**config.mk**
```make
export PLATFORM = asap7
export DESIGN_NAME = spi_slave_stream_flat
export DESIGN_NICKNAME = d
export VERILOG_FILES = /design/src/rtl/spi_slave_stream_pkg.sv /design/src/rtl/spi_slave_stream_if.sv /design/src/rtl/spi_slave_stream_sync.sv /design/src/rtl/spi_slave_stream.sv /design/src/flat_wrapper.sv
export SDC_FILE = /design/constraint.sdc
export NUM_CORES = 1
export LEC_CHECK = 0
export ABC_AREA = 1
export BUFFER_PORTS_ARGS = -buffer_cell BUFx2_ASAP7_75t_R
export CAP_MARGIN = 20
export CELL_PAD_IN_SITES_DETAIL_PLACEMENT = 0
export CELL_PAD_IN_SITES_GLOBAL_PLACEMENT = 2
export CORE_MARGIN = 2
export CORE_UTILIZATION = 41
export CORNER = TC
export DETAILED_ROUTE_END_ITERATION = 16
export PLACE_DENSITY = 0.87
export SLEW_MARGIN = 10
export SYNTH_ARGS = -nofsm -noshare
export SYNTH_HDL_FRONTEND = slang
export SYNTH_SLANG_ARGS = --single-unit
export TNS_END_PERCENT = 10
```
**constraint.sdc**
```tcl
# times in ps, capacitances in fF
create_clock -name clk -period 394 [get_ports clk]
set_clock_uncertainty 5 [all_clocks]
set_input_delay 19.7 -clock clk [delete_from_list [all_inputs] [get_ports clk]]
set_output_delay 19.7 -clock clk [all_outputs]
set_load 0.5 [all_outputs]
```
**src/rtl/spi_slave_stream_pkg.sv**
```systemverilog
// Shared types and constants for the oversampled SPI slave.
package spi_pkg;

  typedef enum logic {IDLE, ACTIVE} spi_state_t;

  typedef struct packed {
    logic cpol;
    logic cpha;
  } spi_mode_t;

  // Wide enough for any practical word width; sliced to DATA_WDT at use.
  localparam logic [63:0] SPI_UNDERRUN_WORD = '0;

endpackage

```
**src/rtl/spi_slave_stream_if.sv**
```systemverilog
// Fabric-side TX push and RX stream handshakes of the SPI slave.
interface spi_slave_stream_if #(
  parameter int unsigned DATA_WDT = 8
);
  logic [DATA_WDT-1:0] txData;
  logic                txValid;
  logic                txReady;
  logic [DATA_WDT-1:0] rxData;
  logic                rxValid;
  logic                rxReady;

  modport master (output txData, txValid, rxReady, input txReady, rxData, rxValid);
  modport slave  (input txData, txValid, rxReady, output txReady, rxData, rxValid);
endinterface

```
**src/rtl/spi_slave_stream_sync.sv**
```systemverilog
// Multi-flop synchroniser for one asynchronous pin, with edge detection.
module spi_in_sync #(
  parameter int unsigned DEPTH   = 2,
  parameter logic        RST_VAL = 1'b0
) (
  input  logic clk,
  input  logic rst_n,
  input  logic d,
  output logic q,
  output logic rise,
  output logic fall
);
  logic [DEPTH-1:0] chain;
  logic             prev;

  always_ff @(posedge clk or negedge rst_n) begin
    if (!rst_n) begin
      chain <= {DEPTH{RST_VAL}};
      prev  <= RST_VAL;
    end else begin
      chain <= {chain[DEPTH-2:0], d};
      prev  <= chain[DEPTH-1];
    end
  end

  assign q    = chain[DEPTH-1];
  assign rise = q & ~prev;
  assign fall = ~q & prev;
endmodule

```
**src/rtl/spi_slave_stream.sv**
```systemverilog
// Oversampled SPI slave: runtime CPOL/CPHA, TX FIFO, RX valid/ready stream.
module spi_slave_stream
  import spi_pkg::*;
#(
  parameter int unsigned DATA_WDT   = 8,
  parameter int unsigned TX_DEPTH   = 4,
  parameter int unsigned SYNC_DEPTH = 2
) (
  input  logic                          clk,
  input  logic                          reset,
  input  logic                          ssel,
  input  logic                          sclk,
  input  logic                          mosi,
  output logic                          miso,
  input  logic                          cpol,
  input  logic                          cpha,
  spi_slave_stream_if.slave             bus,
  output logic [$clog2(TX_DEPTH+1)-1:0] txLevel,
  output logic                          spiBusy,
  output logic                          spiStart,
  output logic                          spiEnd,
  output logic                          txUnderrun,
  output logic                          rxOverrun
);
  localparam int unsigned AW = $clog2(TX_DEPTH);
  localparam int unsigned CW = $clog2(TX_DEPTH + 1);
  localparam int unsigned BW = $clog2(DATA_WDT);

  logic ssel_unused_q, ssel_rise, ssel_fall;
  logic sclk_unused_q, sclk_rise, sclk_fall;
  logic mosi_q, mosi_unused_rise, mosi_unused_fall;

  spi_in_sync #(.DEPTH(SYNC_DEPTH), .RST_VAL(1'b1)) u_ssel (
    .clk(clk), .rst_n(reset), .d(ssel), .q(ssel_unused_q), .rise(ssel_rise), .fall(ssel_fall));
  spi_in_sync #(.DEPTH(SYNC_DEPTH), .RST_VAL(1'b0)) u_sclk (
    .clk(clk), .rst_n(reset), .d(sclk), .q(sclk_unused_q), .rise(sclk_rise), .fall(sclk_fall));
  spi_in_sync #(.DEPTH(SYNC_DEPTH), .RST_VAL(1'b0)) u_mosi (
    .clk(clk), .rst_n(reset), .d(mosi), .q(mosi_q), .rise(mosi_unused_rise), .fall(mosi_unused_fall));

  spi_state_t          state, state_nxt;
  spi_mode_t           mode;
  logic [BW-1:0]       bitcnt;
  logic [DATA_WDT-1:0] rx_sr, tx_sr, rx_data;
  logic                rx_valid, rx_done;
  logic                start, stop, sample, load, shift;
  logic                lead_e, trail_e, sample_e, shift_e, word_last;

  logic [DATA_WDT-1:0] mem [TX_DEPTH];
  logic [AW-1:0]       wr_ptr, rd_ptr;
  logic [CW-1:0]       count;
  logic                push, pop, empty;

  assign lead_e    = mode.cpol ? sclk_fall : sclk_rise;
  assign trail_e   = mode.cpol ? sclk_rise : sclk_fall;
  assign sample_e  = mode.cpha ? trail_e : lead_e;
  assign shift_e   = mode.cpha ? lead_e : trail_e;
  assign word_last = (bitcnt == BW'(DATA_WDT - 1));

  always_ff @(posedge clk or negedge reset) begin
    if (!reset) state <= IDLE;
    else        state <= state_nxt;
  end

  // Shift edges at bit 0 either load the next word (CPHA=1) or are swallowed (CPHA=0).
  always_comb begin
    state_nxt = state;
    start     = 1'b0;
    stop      = 1'b0;
    sample    = 1'b0;
    load      = 1'b0;
    shift     = 1'b0;
    case (state)
      IDLE: if (ssel_fall) begin
        state_nxt = ACTIVE;
        start     = 1'b1;
        load      = !cpha;
      end
      ACTIVE: if (ssel_rise) begin
        state_nxt = IDLE;
        stop      = 1'b1;
      end else begin
        sample = sample_e;
        if (sample_e && !mode.cpha && word_last) load = 1'b1;
        if (shift_e) begin
          if (bitcnt == '0) load  = mode.cpha;
          else              shift = 1'b1;
        end
      end
      default: state_nxt = IDLE;
    endcase
  end

  assign empty       = (count == '0);
  assign bus.txReady = (count != CW'(TX_DEPTH));
  assign push        = bus.txValid && bus.txReady;
  assign pop         = load && !empty;
  assign txLevel     = count;
  assign spiBusy     = (state == ACTIVE);
  assign bus.rxData  = rx_data;
  assign bus.rxValid = rx_valid;

  always_ff @(posedge clk) begin
    if (push) mem[wr_ptr] <= bus.txData;
  end

  always_ff @(posedge clk or negedge reset) begin
    if (!reset) begin
      wr_ptr <= '0;
      rd_ptr <= '0;
      count  <= '0;
    end else begin
      if (push) wr_ptr <= wr_ptr + AW'(1);
      if (pop)  rd_ptr <= rd_ptr + AW'(1);
      case ({push, pop})
        2'b10:   count <= count + CW'(1);
        2'b01:   count <= count - CW'(1);
        default: count <= count;
      endcase
    end
  end

  always_ff @(posedge clk or negedge reset) begin
    if (!reset) begin
      mode       <= '0;
      bitcnt     <= '0;
      rx_sr      <= '0;
      tx_sr      <= '0;
      rx_done    <= 1'b0;
      rx_data    <= '0;
      rx_valid   <= 1'b0;
      miso       <= 1'b0;
      spiStart   <= 1'b0;
      spiEnd     <= 1'b0;
      txUnderrun <= 1'b0;
      rxOverrun  <= 1'b0;
    end else begin
      spiStart   <= start;
      spiEnd     <= stop;
      txUnderrun <= load && empty;
      rxOverrun  <= rx_done && rx_valid;
      rx_done    <= sample && word_last;
      miso       <= (state == ACTIVE) ? tx_sr[DATA_WDT-1] : 1'b0;

      if (start) begin
        mode   <= spi_mode_t'{cpol: cpol, cpha: cpha};
        bitcnt <= '0;
      end
      if (stop) begin
        bitcnt <= '0;
        rx_sr  <= '0;
        tx_sr  <= '0;
      end
      if (sample) begin
        rx_sr  <= {rx_sr[DATA_WDT-2:0], mosi_q};
        bitcnt <= word_last ? '0 : bitcnt + BW'(1);
      end
      if (load)       tx_sr <= empty ? SPI_UNDERRUN_WORD[DATA_WDT-1:0] : mem[rd_ptr];
      else if (shift) tx_sr <= {tx_sr[DATA_WDT-2:0], 1'b0};

      // A completed word only lands when the holding slot is free.
      if (rx_done && !rx_valid) begin
        rx_data  <= rx_sr;
        rx_valid <= 1'b1;
      end else if (rx_valid && bus.rxReady) begin
        rx_valid <= 1'b0;
      end
    end
  end
endmodule

```
**src/flat_wrapper.sv**
```systemverilog
// flat-port wrapper written by rule: the top's interface ports become plain ports
module spi_slave_stream_flat import spi_pkg::*;
#(
  parameter int unsigned DATA_WDT   = 8,
  parameter int unsigned TX_DEPTH   = 4,
  parameter int unsigned SYNC_DEPTH = 2
)
  (clk, reset, ssel, sclk, mosi, miso, cpol, cpha, txLevel, spiBusy, spiStart, spiEnd, txUnderrun, rxOverrun, bus_txData, bus_txValid, bus_rxReady, bus_txReady, bus_rxData, bus_rxValid);
  spi_slave_stream_if #(.DATA_WDT(DATA_WDT)) bus_i ();
  input  logic clk;
  input  logic reset;
  input  logic ssel;
  input  logic sclk;
  input  logic mosi;
  output logic miso;
  input  logic cpol;
  input  logic cpha;
  output logic [$clog2(TX_DEPTH+1)-1:0] txLevel;
  output logic spiBusy;
  output logic spiStart;
  output logic spiEnd;
  output logic txUnderrun;
  output logic rxOverrun;
  input wire logic [$bits(bus_i.txData)-1:0] bus_txData;
  input wire logic [$bits(bus_i.txValid)-1:0] bus_txValid;
  input wire logic [$bits(bus_i.rxReady)-1:0] bus_rxReady;
  output wire logic [$bits(bus_i.txReady)-1:0] bus_txReady;
  output wire logic [$bits(bus_i.rxData)-1:0] bus_rxData;
  output wire logic [$bits(bus_i.rxValid)-1:0] bus_rxValid;
  assign bus_i.txData = bus_txData;
  assign bus_i.txValid = bus_txValid;
  assign bus_i.rxReady = bus_rxReady;
  assign bus_txReady = bus_i.txReady;
  assign bus_rxData = bus_i.rxData;
  assign bus_rxValid = bus_i.rxValid;
  spi_slave_stream #(.DATA_WDT(DATA_WDT), .TX_DEPTH(TX_DEPTH), .SYNC_DEPTH(SYNC_DEPTH)) u_core (.clk(clk), .reset(reset), .ssel(ssel), .sclk(sclk), .mosi(mosi), .miso(miso), .cpol(cpol), .cpha(cpha), .bus(bus_i), .txLevel(txLevel), .spiBusy(spiBusy), .spiStart(spiStart), .spiEnd(spiEnd), .txUnderrun(txUnderrun), .rxOverrun(rxOverrun));
endmodule
```
**asap7_excerpts/config.mk**
```make
# From asap7/config.mk (excerpt)
# The design's config.mk overrides what is set with ?=.
export DONT_USE_CELLS          = *x1p*_ASAP7* *xp*_ASAP7*
export DONT_USE_CELLS          += SDF* ICG*
export MIN_ROUTING_LAYER       ?= M2
export MIN_CLK_ROUTING_LAYER   ?= M4
export MAX_ROUTING_LAYER       ?= M7
```
**asap7_excerpts/tech.lef**
```lef
# From asap7/lef/asap7_tech_1x_201209.lef (excerpt)
LAYER M1
  TYPE ROUTING ;
  DIRECTION VERTICAL ;
  PITCH 0.036 ;
  WIDTH 0.018 ;
END M1
LAYER M2
  TYPE ROUTING ;
  DIRECTION HORIZONTAL ;
  WIDTH 0.018 ;
  PITCH 0.045 0.036 ;
END M2
LAYER M3
  TYPE ROUTING ;
  DIRECTION VERTICAL ;
  PITCH 0.036 ;
  WIDTH 0.018 ;
END M3
LAYER M4
  TYPE ROUTING ;
  DIRECTION HORIZONTAL ;
  PITCH 0.048 ;
  WIDTH 0.024 ;
END M4
LAYER M5
  TYPE ROUTING ;
  DIRECTION VERTICAL ;
  PITCH 0.048 ;
  WIDTH 0.024 ;
END M5
LAYER M6
  TYPE ROUTING ;
  DIRECTION HORIZONTAL ;
  PITCH 0.064 ;
  WIDTH 0.032 ;
END M6
LAYER M7
  TYPE ROUTING ;
  DIRECTION VERTICAL ;
  PITCH 0.064 ;
  WIDTH 0.032 ;
  TYPE ROUTING ;
  DIRECTION VERTICAL ;
END M7
# From asap7/lef/asap7sc7p5t_28_R_1x_220121a.lef (excerpt)
SITE asap7sc7p5t
  CLASS CORE ;
  SIZE 0.054 BY 0.270 ;
END asap7sc7p5t
```
**asap7_excerpts/setRC.tcl**
```tcl
# From asap7/setRC.tcl (excerpt)
# Resistance in kohm and capacitance in fF, per um of wire. Final timing uses extracted values instead.
set_layer_rc -layer M2 -resistance 4.62311E-02 -capacitance 1.84542E-01
set_layer_rc -layer M3 -resistance 3.63251E-02 -capacitance 1.53955E-01
set_layer_rc -layer M4 -resistance 2.03083E-02 -capacitance 1.89434E-01
set_layer_rc -layer M5 -resistance 1.93005E-02 -capacitance 1.71593E-01
set_layer_rc -layer M6 -resistance 1.18619E-02 -capacitance 1.76146E-01
set_layer_rc -layer M7 -resistance 1.25311E-02 -capacitance 1.47030E-01
set_wire_rc -signal -resistance 3.23151E-02 -capacitance 1.73323E-01
set_wire_rc -clock -resistance 5.13971E-02 -capacitance 1.44549E-01
```
**asap7_excerpts/cells.lib**
```liberty
/* Excerpt of the cell library that the flow read, with its values unchanged. Cells: for some kinds
   of gate, the type with the most instances after synthesis of the first run. It also covers part
   of the worst setup path after synthesis of the first run. Some of that path's arcs have their
   delay table, with only the index points near the path's slews and loads. Of an arc's conditions,
   only those that set its delay on the path are kept. Units and nominal conditions, the same in
   each file, are given once. Everything else is left out. */
/* asap7/lib/NLDM/asap7sc7p5t_AO_RVT_TT_nldm_211120.lib.gz */
library (asap7sc7p5t_AO_RVT_TT_nldm_211120) {
  delay_model : table_lookup;
  capacitive_load_unit (1,ff);
  leakage_power_unit : "1pW";
  time_unit : "1ps";
  voltage_unit : "1V";
  nom_temperature : 25;
  nom_voltage : 0.7;
  operating_conditions (PVT_0P7V_25C) {
    process : 1;
    temperature : 25;
    voltage : 0.7;
  }
  cell (AO21x1_ASAP7_75t_R) {
    area : 0.08748;
    leakage_power () {
      value : 121.333;
    }
    pin (Y) {
      direction : output;
      function : "(A1 * A2) + (B)";
    }
    pin (A1) {
      direction : input;
      capacitance : 0.556025;
    }
    pin (A2) {
      direction : input;
      capacitance : 0.57002;
    }
    pin (B) {
      direction : input;
      capacitance : 0.570737;
    }
  }
}
/* asap7/lib/NLDM/asap7sc7p5t_INVBUF_RVT_TT_nldm_220122.lib.gz */
library (asap7sc7p5t_INVBUF_RVT_TT_nldm_211120) {
  lu_table_template (delay_template_7x7_x1) {
    variable_1 : input_net_transition;
    variable_2 : total_output_net_capacitance;
  }
  cell (BUFx6f_ASAP7_75t_R) {
    area : 0.1458;
    pin (Y) {
      direction : output;
      function : "A";
      timing () {
        related_pin : "A";
        timing_sense : positive_unate;
        timing_type : combinational;
        cell_rise (delay_template_7x7_x1) {
          index_1 ("20, 40");
          index_2 ("5.76, 11.52");
          values ( \
            "22.1322, 26.3731", \
            "27.1907, 31.4782" \
          );
        }
      }
    }
    pin (A) {
      direction : input;
      capacitance : 1.20287;
    }
  }
  cell (INVx1_ASAP7_75t_R) {
    area : 0.04374;
    leakage_power () {
      value : 51.1588;
    }
    pin (Y) {
      direction : output;
      function : "!A";
      timing () {
        related_pin : "A";
        timing_sense : negative_unate;
        timing_type : combinational;
        cell_rise (delay_template_7x7_x1) {
          index_1 ("40, 80");
          index_2 ("2.88, 5.76, 11.52");
          values ( \
            "28.2361, 39.9619, 62.513", \
            "38.7407, 54.3196, 77.9532" \
          );
        }
      }
    }
    pin (A) {
      direction : input;
      capacitance : 0.619928;
    }
  }
}
/* asap7/lib/NLDM/asap7sc7p5t_OA_RVT_TT_nldm_211120.lib.gz */
library (asap7sc7p5t_OA_RVT_TT_nldm_211120) {
  lu_table_template (delay_template_7x7_x1) {
    variable_1 : input_net_transition;
    variable_2 : total_output_net_capacitance;
  }
  cell (OAI21x1_ASAP7_75t_R) {
    area : 0.11664;
    pin (Y) {
      direction : output;
      function : "(!A1 * !A2) + (!B)";
      timing () {
        related_pin : "A2";
        timing_sense : negative_unate;
        timing_type : combinational;
        cell_rise (delay_template_7x7_x1) {
          index_1 ("20, 40");
          index_2 ("0.72, 1.44, 2.88");
          values ( \
            "14.1583, 17.2087, 22.8561", \
            "17.7709, 21.4119, 27.9083" \
          );
        }
      }
      timing () {
        related_pin : "B";
        timing_sense : negative_unate;
        timing_type : combinational;
        when : "(!A1 * A2)";
        cell_fall (delay_template_7x7_x1) {
          index_1 ("20, 40");
          index_2 ("1.44, 2.88");
          values ( \
            "15.0063, 19.373", \
            "19.4435, 25.0625" \
          );
        }
      }
    }
    pin (A1) {
      direction : input;
      capacitance : 1.1124;
    }
    pin (A2) {
      direction : input;
      capacitance : 0.952497;
    }
    pin (B) {
      direction : input;
      capacitance : 1.25069;
    }
  }
}
/* asap7/lib/NLDM/asap7sc7p5t_SEQ_RVT_TT_nldm_220123.lib */
library (asap7sc7p5t_SEQ_RVT_TT_nldm_220123) {
  lu_table_template (delay_template_7x7) {
    variable_1 : input_net_transition;
    variable_2 : total_output_net_capacitance;
  }
  cell (DFFASRHQNx1_ASAP7_75t_R) {
    area : 0.37908;
    leakage_power () {
      value : 288.555;
    }
    pin (QN) {
      direction : output;
      function : "IQN";
      timing () {
        related_pin : "CLK";
        timing_sense : non_unate;
        timing_type : rising_edge;
        cell_fall (delay_template_7x7) {
          index_1 ("5, 10, 20");
          index_2 ("2.88, 5.76");
          values ( \
            "67.2161, 80.6453", \
            "68.9454, 82.3745", \
            "72.3062, 85.7377" \
          );
        }
      }
    }
    pin (CLK) {
      direction : input;
      capacitance : 0.462899;
    }
    pin (D) {
      direction : input;
      capacitance : 0.561679;
    }
    pin (RESETN) {
      direction : input;
      capacitance : 0.73979;
    }
    pin (SETN) {
      direction : input;
      capacitance : 1.07945;
    }
    ff (IQN,IQNN) {
      clear : "!SETN";
      clocked_on : "CLK";
      next_state : "!D";
      preset : "!RESETN";
    }
  }
}
/* asap7/lib/NLDM/asap7sc7p5t_SIMPLE_RVT_TT_nldm_211120.lib.gz */
library (asap7sc7p5t_SIMPLE_RVT_TT_nldm_211120) {
  lu_table_template (delay_template_7x7_x1) {
    variable_1 : input_net_transition;
    variable_2 : total_output_net_capacitance;
  }
  cell (AND2x2_ASAP7_75t_R) {
    area : 0.08748;
    pin (Y) {
      direction : output;
      function : "(A * B)";
      timing () {
        related_pin : "A";
        timing_sense : positive_unate;
        timing_type : combinational;
        cell_fall (delay_template_7x7_x1) {
          index_1 ("20, 40");
          index_2 ("1.44, 2.88");
          values ( \
            "25.4196, 28.5315", \
            "32.0602, 35.2617" \
          );
        }
      }
    }
    pin (A) {
      direction : input;
      capacitance : 0.483326;
    }
    pin (B) {
      direction : input;
      capacitance : 0.526322;
    }
  }
  cell (NAND2x1_ASAP7_75t_R) {
    area : 0.08748;
    leakage_power () {
      value : 91.2355;
    }
    pin (Y) {
      direction : output;
      function : "(!A) + (!B)";
      timing () {
        related_pin : "B";
        timing_sense : negative_unate;
        timing_type : combinational;
        cell_rise (delay_template_7x7_x1) {
          index_1 ("5, 10, 20");
          index_2 ("2.88, 5.76");
          values ( \
            "17.3441, 28.825", \
            "19.0423, 30.5922", \
            "22.6515, 34.1504" \
          );
        }
      }
    }
    pin (A) {
      direction : input;
      capacitance : 0.990183;
    }
    pin (B) {
      direction : input;
      capacitance : 0.990331;
    }
  }
  cell (NOR2x1_ASAP7_75t_R) {
    area : 0.08748;
    leakage_power () {
      value : 82.0628;
    }
    pin (Y) {
      direction : output;
      function : "(!A * !B)";
    }
    pin (A) {
      direction : input;
      capacitance : 1.00136;
    }
    pin (B) {
      direction : input;
      capacitance : 1.01718;
    }
  }
}
```
# The excerpt's cells in the synthesized netlist of the first run
[synth_cells_by_type]
columns = ["cell", "n", "area_um2"]
rows = [
  ["AO21x1", 60, 5.249],
  ["NOR2x1", 53, 4.636],
  ["DFFASRHQNx1", 52, 19.712],
  ["INVx1", 44, 1.925],
  ["NAND2x1", 31, 2.712],
  ["OAI21x1", 12, 1.400],
  ["BUFx6f", 6, 0.875],
  ["AND2x2", 4, 0.350],
  ["types not in the excerpt (21)", 133, 21.360],
  ["total", 395, 58.218],
]

# Cell delays on the worst setup path before layout of the first run
# Ideal clock, no wire load.
[synth_launch]
path_kind = "reg-to-reg"
launch_clk_at_ps = 0.0
[synth_arcs]
columns = ["cell", "pins", "edge_in_out", "input_transition_ps", "load_fF", "cell_delay_ps", "t_out_ps"]
rows = [
  ["DFFASRHQNx1", "CLK->QN", "rise->fall", 0.0, 4.65, 73.7, 73.7],
  ["INVx1", "A->Y", "fall->rise", 49.4, 3.11, 31.7, 105.4],
  ["OAI21x1", "B->Y", "rise->fall", 38.2, 1.76, 20.3, 125.7],
  ["AND2x2", "A->Y", "fall->fall", 23.0, 1.11, 25.7, 151.4],
  ["OA21x2", "A1->Y", "fall->fall", 9.1, 1.58, 25.2, 176.7],
  ["NAND2x1", "B->Y", "fall->rise", 12.6, 3.31, 21.7, 198.3],
  ["BUFx6f", "A->Y", "rise->rise", 36.3, 10.86, 30.0, 228.4],
  ["NAND3x1", "A->Y", "rise->fall", 20.7, 2.87, 17.9, 246.3],
  ["OAI21x1", "A2->Y", "fall->rise", 24.8, 0.56, 14.3, 260.6],
]
[synth_capture]
arrival_ps = 260.6
required_time_ps = 361.0
path_slack_ps = 100.3

==> results of run 1 <==
state kept, by name, summed over array words and instances (netlist names), 2 cells and up:
register	cells
u_core.mem	32
u_core.bus.rxData	8
u_core.rx_sr	8
u_core.tx_sr	8
u_core.bitcnt	3
u_core.txLevel	3
u_core.mode	2
u_core.rd_ptr	2
u_core.u_mosi.chain	2
u_core.u_sclk.chain	2
u_core.u_ssel.chain	2
u_core.wr_ptr	2
layout make-up:
type | instances | area, µm²
Timing Repair Buffer | 75 | 5.497
Inverter | 49 | 2.347
Clock inverter | 3 | 0.2187
Tap cell | 86 | 2.508
Sequential cell | 84 | 29.04
Multi-Input combinational cell | 244 | 24.68
Clock buffer | 13 | 1.750
Fill cell | 737 | 68.98
Tie cell | 52 | 2.274
metal layers:
metal | vias up | routed length, µm | GRT usage (%)
M1 | 1464 | - | -
M2 | 1934 | 395 | 10.98
M3 | 99 | 423 | 9.044
M4 | 36 | 57 | 1.558
M5 | 0 | 39 | 2.244
M6 | 0 | 0 | 0
M7 | - | 0 | 0
cells by family after synthesis:
kind of cell,count (synthesis)
buf+inv,66
flops,84
compound gates,120
other cells,1
simple gates,120
xor+xnor,4
report_power, final:
group / internal (mW) / leakage, nW / switching (mW)
logic: 0.197 / 27.5 / 0.209
clock network: 0.0870 / 2.53 / 0.0872
registers: 0.355 / 15.6 / 0.0775
cell usage in the layout (no fill, tap or decap), types with 2 or more instances in the layout:
cell type | synthesis | final
TIEHIx1 | 1 | 52
BUFx3 | 3 | 2
NAND3x1 | 12 | 12
BUFx4 | 0 | 9
NOR2x1 | 53 | 53
OAI22x1 | 8 | 8
INVx3 | 0 | 3
AND2x2 | 4 | 4
NOR3x1 | 2 | 2
XOR2x2 | 4 | 4
BUFx2 | 6 | 74
DFFASRHQNx1 | 52 | 52
DFFHQNx1 | 32 | 32
NAND2x2 | 4 | 4
NAND2x1 | 31 | 31
OR3x1 | 5 | 5
OAI21x1 | 12 | 12
AOI21x1 | 18 | 18
AND3x1 | 6 | 6
INVx2 | 3 | 3
AO21x2 | 2 | 2
INVx1 | 44 | 44
OA21x2 | 20 | 20
AO21x1 | 60 | 60
worst min-delay path by stage:
stage                  startpoint                endpoint
finish              bus_txData[0]        u_core.mem[1][0]
global route        bus_txData[4]        u_core.mem[2][4]
CTS                   bus_rxReady      u_core.bus.rxValid
detailed placement           sclk  u_core.u_sclk.chain[0]
global placement             ssel  u_core.u_ssel.chain[0]
floorplan                   reset  u_core.u_ssel.chain[0]
worst register-to-register path, delay by kind of cell, from the launching register on:
family	cells	stage delay [ps]
buf+inv	1	16
simple gates	5	185
compound gates	1	30
flops	1	76
stage by stage:
stage	area, µm²	hold WS (ps)	utilization [%]	worst slack (ps)	instances
global placement	63.58	20.17	46.31	83.76	552
floorplan	60.45	-11.97	-	100.3	446
finish	68.32	5.554	49.76	78.81	606
CTS	68.25	0.6945	49.71	79.76	605
detailed placement	63.58	20.27	46.31	82.28	552
global route	68.32	2.398	49.76	66.11	606
synthesized netlist by cell type, types with 8 or more instances:
library cell | number | area [µm²]
AO21x1 | 60 | 5.249
NOR2x1 | 53 | 4.636
DFFASRHQNx1 | 52 | 19.71
INVx1 | 44 | 1.925
DFFHQNx1 | 32 | 9.331
NAND2x1 | 31 | 2.712
OA21x2 | 20 | 2.041
AOI21x1 | 18 | 2.100
NAND3x1 | 12 | 1.925
OAI21x1 | 12 | 1.400
OAI22x1 | 8 | 1.166
==> impl_results.md, run 1 <==
* Largest net degree at the start of global routing at 53
* Required @ worst endpoint at 450 ps
* Mapped Area at 58.22 µm²
* Critical R2R Launch: u_core.txLevel[0]
* Final wirelength at 915 µm
* GR Util All Layers at 4.844%
* Yosys reg bits at 84
* Min-delay worst type: input pin to register
* Largest family of logic cells by synthesized area: compound AO/OA/AOI/OAI gates
* CP Depth at 7
* Most frequent CP cell: NAND2x2
* Post CTS Setup Buffer Count at 0
* Post-CTS Hold Fix Bufs at 37
* Fmax achieved at 3173 MHz
* Clock sink count at 84
* RR Endpoint: u_core.mem[2][6]
* Vias in the first global route at about 3400
* CP max FO at 17
* CP Launch Type: register
* Post-synthesis async set-or-reset flop share at around 62%
* Vias post-DR at 3533
* Final Cycle Share at 80.00%
* CTS tree: built
* Crit path to: u_core.mem[2][6]
* Slowest Stage Delay on Critical Path at between 80 and 90 ps
* First-pass GRT wire length at 1.591 mm
* Share of cells above drive strength 1 at 25.38%
* Compound-gate portion of the synthesized area at between 20% and 30%
* Yosys Warn Count at 1
* Worst slew pin tran at 228.1 ps
* Die Y at 15.92 µm
* CTS Buf Count at 9
* Predominant post-synthesis flop cell: DFFASRHQNx1
* Worst path bufs/invs at 1
* Fin. max-slew vios at 0
* Final nets at roughly 530
* Post-synthesis simple-gate area fraction at 20.41%
* Area Overhead vs Synth at 17.36%
* H-tree depth at 3
* Post-synthesis sequential area ratio at between 40 and 50%
* Buffers on Ports at 35
* Final setup viols at 0
* CORE AREA at 137.3 µm²
* Sum Neg Setup Slack at 0 ps
* Reg2reg setup slack at 79 ps
* Avg Cell Area, Syn at about 0.15 µm²
* Worst setup EP type: register
* DRC at 0
* First drt pass iteration count at 4
* Die area at ~250 µm²
* Die Wd at 15.92 µm
* Top Ports at 36
* Cell count after synthesis at between 300 and 400
* Critical path origin: u_core.txLevel[0]
* Gpl congestion at ~0.52
* Routed Antenna Nets at 0
* Worst-Skew Late Latency at 66 ps
* WS Path Type: register to register
* Arr. time, crit path at 372 ps
* Max_cap viols at 0
* RSZ-0062 raised after global routing: false
* Total Power at 1.012 mW
* Critical-path top delay cell: AND3x1
* Run status: completed
* Slew margin rel. at between 20% and 30%
* Max Root-Sink Buffers at 2
* Initial Utilization at 42.40%
* Post-CTS sizing at 0
* DR iter-0 viols at 114
* Cell family with most CP delay: simple AND/OR/NAND/NOR gates
* Worst vdd ir at 0.005072 V
* CTS root buffer: BUFx4
* Final hold vios at 0
* XOR/XNOR share of the synthesized area at around 1.1%
* Area share of fa/ha/maj cells after synthesis at 0%
* Vias per inst at 5.830
* Pwr per Cell Area at 14820 mW/mm²
* WL/cell at 1.510 µm
* Final Critical Period at 315.2 ps
* GRT overflow at 0
* Crit-path cells: AND2x4 -> NAND2x2 -> NAND2x2 -> INVx5 -> AND3x1 -> NOR2x1 -> AO21x2
* Ant diodes at 0
* Hold path cells at 4
* Yosys cell types at 29
* Cells on worst reg2reg path at 7
* Core Rows at 43
* Clock transition at path regs at 27 ps
* Dpl hpwl at 646 µm
* Leak at about 46 nW
(Power assumes the default switching activity.)
==> run 2: changes to the inputs <==
--- a/config.mk
+++ b/config.mk
@@ -11,10 +11,10 @@
 export CELL_PAD_IN_SITES_DETAIL_PLACEMENT = 0
 export CELL_PAD_IN_SITES_GLOBAL_PLACEMENT = 2
 export CORE_MARGIN = 2
-export CORE_UTILIZATION = 41
+export CORE_UTILIZATION = 37
 export CORNER = TC
 export DETAILED_ROUTE_END_ITERATION = 16
-export PLACE_DENSITY = 0.87
+export PLACE_DENSITY = 0.83
 export SLEW_MARGIN = 10
 export SYNTH_ARGS = -nofsm -noshare
 export SYNTH_HDL_FRONTEND = slang
==> constraint.sdc (replaced) <==
# times in ps, capacitances in fF
create_clock -name clk -period 270 [get_ports clk]
set_clock_uncertainty 5 [all_clocks]
set_input_delay 13.5 -clock clk [delete_from_list [all_inputs] [get_ports clk]]
set_output_delay 13.5 -clock clk [all_outputs]
set_load 0.5 [all_outputs]
==> impl_results.md, run 2 (same netlist as run 1, synthesis figures left out) <==
* Clock network fraction of total power at 16.1%
* DRC at 0
* CP Launch Type: register
* Die Wd at about 17 µm
* Routed Antenna Nets at 0
* Run status: finished with violations
* Dpl hpwl at a little over 700 µm
* Clock sink count at 84
* Final wirelength at 999 µm
* Failing checks: negative setup slack
* Register share of total power at 39.4%
* RSZ-0062 raised after global routing: true
* Vias post-DR at 3838
* WS Path Type: register to register
* Ant diodes at 0
* Share of cells above drive strength 1 at approximately a third
* Gpl congestion at 0.5191
* CTS tree: built
* Die Y at roughly 17 µm
* Internal Power at 988.0 µW
* Vias per inst at 5.815
* Core Rows at 45
* Worst vdd ir at 0.004822 V
* Final hold vios at 0
* Final nets at 582
* Die area at 273.7 µm²
* Pwr per Cell Area at 21280 mW/mm²
* Arr. time, crit path at 320 ps
* DR iter-0 viols at 66
* Commonest non-fill, non-tap cell in the layout: BUFx2
* Worst slew pin tran at 121.7 ps
* CTS Buf Count at 9
* Final setup viols at 6
* Sum Neg Setup Slack at -20.07 ps
* Critical-path top delay cell: DFFASRHQNx1
* WL/cell at 1.514 µm
* Final Cycle Share at 102.3%
* Most flops, register: u_core.mem
* Most frequent cells in the layout: BUFx2, AO21x1, DFFASRHQNx1, TIEHIx1, NOR2x1
* Min setup slack post-route at -6.278 ps
* CP max FO at 4
* Initial Utilization at between 30 and 40%
* Max Root-Sink Buffers at 2
* Sw Ratio at 37.21%
* M3 WL post-DR at 495 µm
* Worst-Skew Late Latency at 66 ps
* Leak at about 54 nW
* Area Overhead vs Synth at 27.02%
* First-pass GRT wire length at 1.683 mm
* Final Critical Period at approximately 280 ps
* Buffers on Ports at 35
* First drt pass iteration count at 4
* H-tree depth at 3
* Max reg flops at 32
* GR Util All Layers at 4.590%
* CTS root buffer: BUFx4
* Slew margin rel. at 61.97%
* Max_cap viols at 0
* Fill cells at 801
* WHS at 2.876 ps
* Crit-path cells: INVx2 -> OAI21x1 -> NAND3x1 -> OAI21x1 -> BUFx6f -> NAND3x1 -> NAND2x1 -> XOR2x2
* Sw Pwr at 585.6 µW
* Largest net degree at the start of global routing at 27
* Required @ worst endpoint at ~310 ps
* Vias in the first global route at roughly 3600
* Fin. max-slew vios at 0
* Logic pwr share at 44.5%
* Worst setup EP type: register
* Min-delay worst type: input pin to async pin
* Top Ports at 36
* Fmax achieved at 3620 MHz
* Slowest Stage Delay on Critical Path at 78 ps
* Clock transition at path regs at between 20 and 30 ps
* M2 Routed Length at 420 µm
* CORE AREA at approximately 150 µm²
* GRT overflow at 0
* DR WL M4 at 49 µm
## run 2: path summary, 6_finish.rpt
path | slack [ps] | depth (start not counted) | to | start
min in group clk | 5 | 4 | u_core.wr_ptr[0] | bus_txValid
worst min register to register | 41 | 1 | u_core.u_mosi.chain[1] | u_core.u_mosi.chain[0]
worst max register to register | -6 | 8 | u_core.txLevel[0] | u_core.u_sclk.chain[1]
worst max-delay path | -6 | 8 | u_core.txLevel[0] | u_core.u_sclk.chain[1]
max in group asynchronous | 166 | 5 | u_core.u_ssel.chain[0] | reset
worst min-delay path | 3 | 5 | u_core.tx_sr[4] | reset
## run 2: per-layer routing
| metal | GRT usage (%) | vias up | part of all wire [%] |
|---|---|---|---|
| M1 | - | 1563 | - |
| M2 | 9.857 | 2138 | 42 |
| M3 | 9.281 | 99 | 50 |
| M4 | 1.431 | 36 | 4.9 |
| M5 | 1.736 | 2 | 3.3 |
| M6 | 0 | 0 | 0 |
| M7 | 0 | - | 0 |
## run 2: cell type report
class / instances / area (µm²) / area share, %
clock buffers: 11 / 1.443 / 1.952
clock inverters: 5 / 0.5103 / 0.6901
well taps: 90 / 2.624 / 3.549
tie cells: 52 / 2.274 / 3.076
inverters: 49 / 2.406 / 3.253
multi-input cells: 244 / 25.22 / 34.11
repair buffers: 125 / 10.42 / 14.10
flip-flops and latches: 84 / 29.04 / 39.27
## run 2: through the flow
step	setup WS [ps]	utilization [%]	cell area (µm²)	cells	power, mW
after floorplan	-5.273	-	60.74	446	1.196
after global placement	-8.621	44.59	67.58	591	1.299
after detailed placement	-14.07	44.59	67.58	591	1.304
after CTS	-11.51	48.40	73.35	658	1.575
after global routing	-17.54	48.79	73.95	660	1.638
final	-6.278	48.79	73.95	660	1.574
## run 2: what timing repair did
action,in CTS,in global routing
endpoints found under the setup margin,19,45
hold buffers,48,0
resized for setup,1,6
pin swaps,1,13
setup buffers,3,2
cloned,0,0
hold endpoints to repair,64,0
## run 2: power groups by stage
stage	Sequential (mW)	Clock, mW	Combinational, mW
finish	0.621	0.253	0.700
global route	0.629	0.268	0.741
CTS	0.619	0.257	0.698
detailed placement	0.633	0	0.672
global placement	0.631	0	0.668
floorplan	0.628	0	0.568
## run 2: worst max-delay path, delay by kind of cell (launching register included)
kind	cells	cell delay (ps)
simple gates	3	54
compound gates	2	38
flops	1	78
buf+inv	2	47
xor+xnor	1	36
==> run 3: changes to the inputs <==
--- a/config.mk
+++ b/config.mk
@@ -11,10 +11,10 @@
 export CELL_PAD_IN_SITES_DETAIL_PLACEMENT = 0
 export CELL_PAD_IN_SITES_GLOBAL_PLACEMENT = 2
 export CORE_MARGIN = 2
-export CORE_UTILIZATION = 37
+export CORE_UTILIZATION = 44
 export CORNER = TC
 export DETAILED_ROUTE_END_ITERATION = 16
-export PLACE_DENSITY = 0.83
+export PLACE_DENSITY = 0.92
 export SLEW_MARGIN = 10
 export SYNTH_ARGS = -nofsm -noshare
 export SYNTH_HDL_FRONTEND = slang
==> constraint.sdc (replaced) <==
# times in ps, capacitances in fF
create_clock -name clk -period 350 [get_ports clk]
set_clock_uncertainty 5 [all_clocks]
set_input_delay 17.5 -clock clk [delete_from_list [all_inputs] [get_ports clk]]
set_output_delay 17.5 -clock clk [all_outputs]
set_load 0.5 [all_outputs]
==> impl_results.md, run 3 (same netlist as run 1, synthesis figures left out) <==
* Final Cycle Share at 86.69%
* CP max FO at 8
* Worst slew pin tran at 142.9 ps
* Final Critical Period at between 300 and 400 ps
* Final hold vios at 0
* DRC at 0
* Die Wd at between 15 and 20 µm
* Largest net degree at the start of global routing at 42
* Required @ worst endpoint at 391 ps
* Layout Cells excl Fill at between 600 and 700
* Post-CTS sizing at 0
* Max reg flops at 32
* RSZ-0062 raised after global routing: false
* Worst vdd ir at 0.004526 V
* Internal Power at 692.5 µW
* Slew margin rel. at 55.34%
* Final setup viols at 0
* Sw Pwr at 417.9 µW
* Vias in the first global route at 3392
* WHS at 6.808 ps
* Ant diodes at 0
* Most frequent CP cell: OAI21x1
* CORE AREA at 129.8 µm²
* Total Power at 1.110 mW
* Commonest non-fill, non-tap cell in the layout: BUFx2
* Fill cells at 695
* Final Instance Area at 68.53 µm²
* Crit-path cells: INVx1 -> OAI21x1 -> NAND3x1 -> OAI21x1 -> NAND2x2 -> AOI21x1 -> NOR2x1 -> NAND2x1
* Most flops, register: u_core.mem
* Slowest Stage Delay on Critical Path at 76 ps
* First-pass GRT wire length at 1.572 mm
* Sw Ratio at 37.63%
* WL/cell at 1.499 µm
* CTS tree: built
* Buffers on Ports at 35
* Gpl congestion at around 0.5
* WS Path Type: register to register
* Vias post-DR at 3549
* Dpl cell area at 64.05 µm²
* Min-delay worst type: input pin to register
* CTS root buffer: BUFx4
* Pwr per Cell Area at 16200 mW/mm²
* Final nets at 541
* Max_cap viols at 0
* Dpl hpwl at 664.8 µm
* Sum Neg Setup Slack at 0 ps
* Die area at ~240 µm²
* Top Ports at 36
* Worst-Skew Late Latency at 64 ps
* Critical-path top delay cell: DFFASRHQNx1
* DR iter-0 viols at 81
* Logic pwr share at 42.1%
* Initial Utilization at 44.85%
* Clock sink count at between 80 and 90
* Die Y at 15.50 µm
* GR Util All Layers at 4.887%
* CTS Buf Count at 9
* H-tree depth at 3
* CP Launch Type: register
* Fin. max-slew vios at 0
* Routed Antenna Nets at 0
* Final wirelength at just over 900 µm
* Fmax achieved at 3296 MHz
* Cells after DPL at 556
* Vias per inst at about 5.8
* Leak at 45.81 nW
* Max Root-Sink Buffers at 2
* Share of cells above drive strength 1 at a little over a quarter
* Clock transition at path regs at 25 ps
* Run status: completed
* GRT overflow at 0
* Clock network fraction of total power at 14.1%
* Area Overhead vs Synth at 17.71%
* Worst setup EP type: register
* Core Rows at 42
* Arr. time, crit path at around 340 ps
* Register share of total power at 43.7%
* First drt pass iteration count at 3
* Most frequent cells in the layout: BUFx2, AO21x1, NOR2x1
-- run 3: cell types whose count changed in the layout (fill, tap and decap cells not counted), sizes merged --
cell  change
BUF      -39
INV       -2
-- run 3: timing repair --
item | CTS | global route
hold endpoints to repair | 50 | 1
hold buffers | 40 | 1
setup buffers | 0 | 0
-- run 3: per-layer routing --
| layer | part of all wire, % | global-route usage (%) | vias to the layer above | wire [µm] |
|---|---|---|---|---|
| M5 | 3.0 | 1.891 | 0 | 28 |
| M1 | - | - | 1482 | - |
| M6 | 0 | 0 | 0 | 0 |
| M3 | 49 | 9.427 | 106 | 448 |
| M2 | 43 | 10.96 | 1930 | 393 |
| M7 | 0 | 0 | - | 0 |
| M4 | 5.4 | 1.619 | 31 | 50 |
-- run 3: power groups by stage --
stage	sequential (mW)	combinational (mW)	clock [mW]
5_1_grt	0.493	0.494	0.170
6_report	0.486	0.468	0.157
3_5_place_dp	0.495	0.461	0
4_1_cts	0.486	0.471	0.161
2_1_floorplan	0.484	0.435	0
3_3_place_gp	0.495	0.456	0
-- run 3: worst paths after layout --
check	start	endpoint	slack, ps	cells past startpoint
hold reg to reg	u_core.u_ssel.chain[0]	u_core.u_ssel.chain[1]	36	1
min in group asynchronous	reset	u_core.u_sclk.chain[0]	10	5
max in group asynchronous	reset	u_core.tx_sr[6]	278	5
setup reg to reg	u_core.u_sclk.prev	u_core.tx_sr[4]	47	8
setup / recovery	u_core.u_sclk.prev	u_core.tx_sr[4]	47	8
hold / removal	bus_txData[4]	u_core.mem[1][4]	7	4
-- run 3: cell type report --
type / count / area [µm²] / share of cell area [%]
Sequential cell: 84 / 29.04 / 42.38
Multi-Input combinational cell: 244 / 24.68 / 36.02
Timing Repair Buffer: 84 / 6.240 / 9.106
Tap cell: 84 / 2.449 / 3.574
Inverter: 49 / 2.347 / 3.426
Tie cell: 52 / 2.274 / 3.319
Clock buffer: 13 / 1.298 / 1.894
Clock inverter: 3 / 0.1895 / 0.2766
-- run 3: per-stage QoR --
step                      worst slack [ps]  utilization [%]
after floorplan                      56.34                -
after global placement               49.94            49.34
after detailed placement             45.92            49.34
after CTS                            45.15            52.73
after global routing                 31.61            52.79
final                                46.59            52.79
-- run 3: critical path, delay by kind of cell (launching register included) --
family | cells | cell delay (ps)
AOI/OAI and AO/OA | 3 | 91
and+or+nand+nor | 4 | 81
DFF | 1 | 76
buffers and inverters | 1 | 27
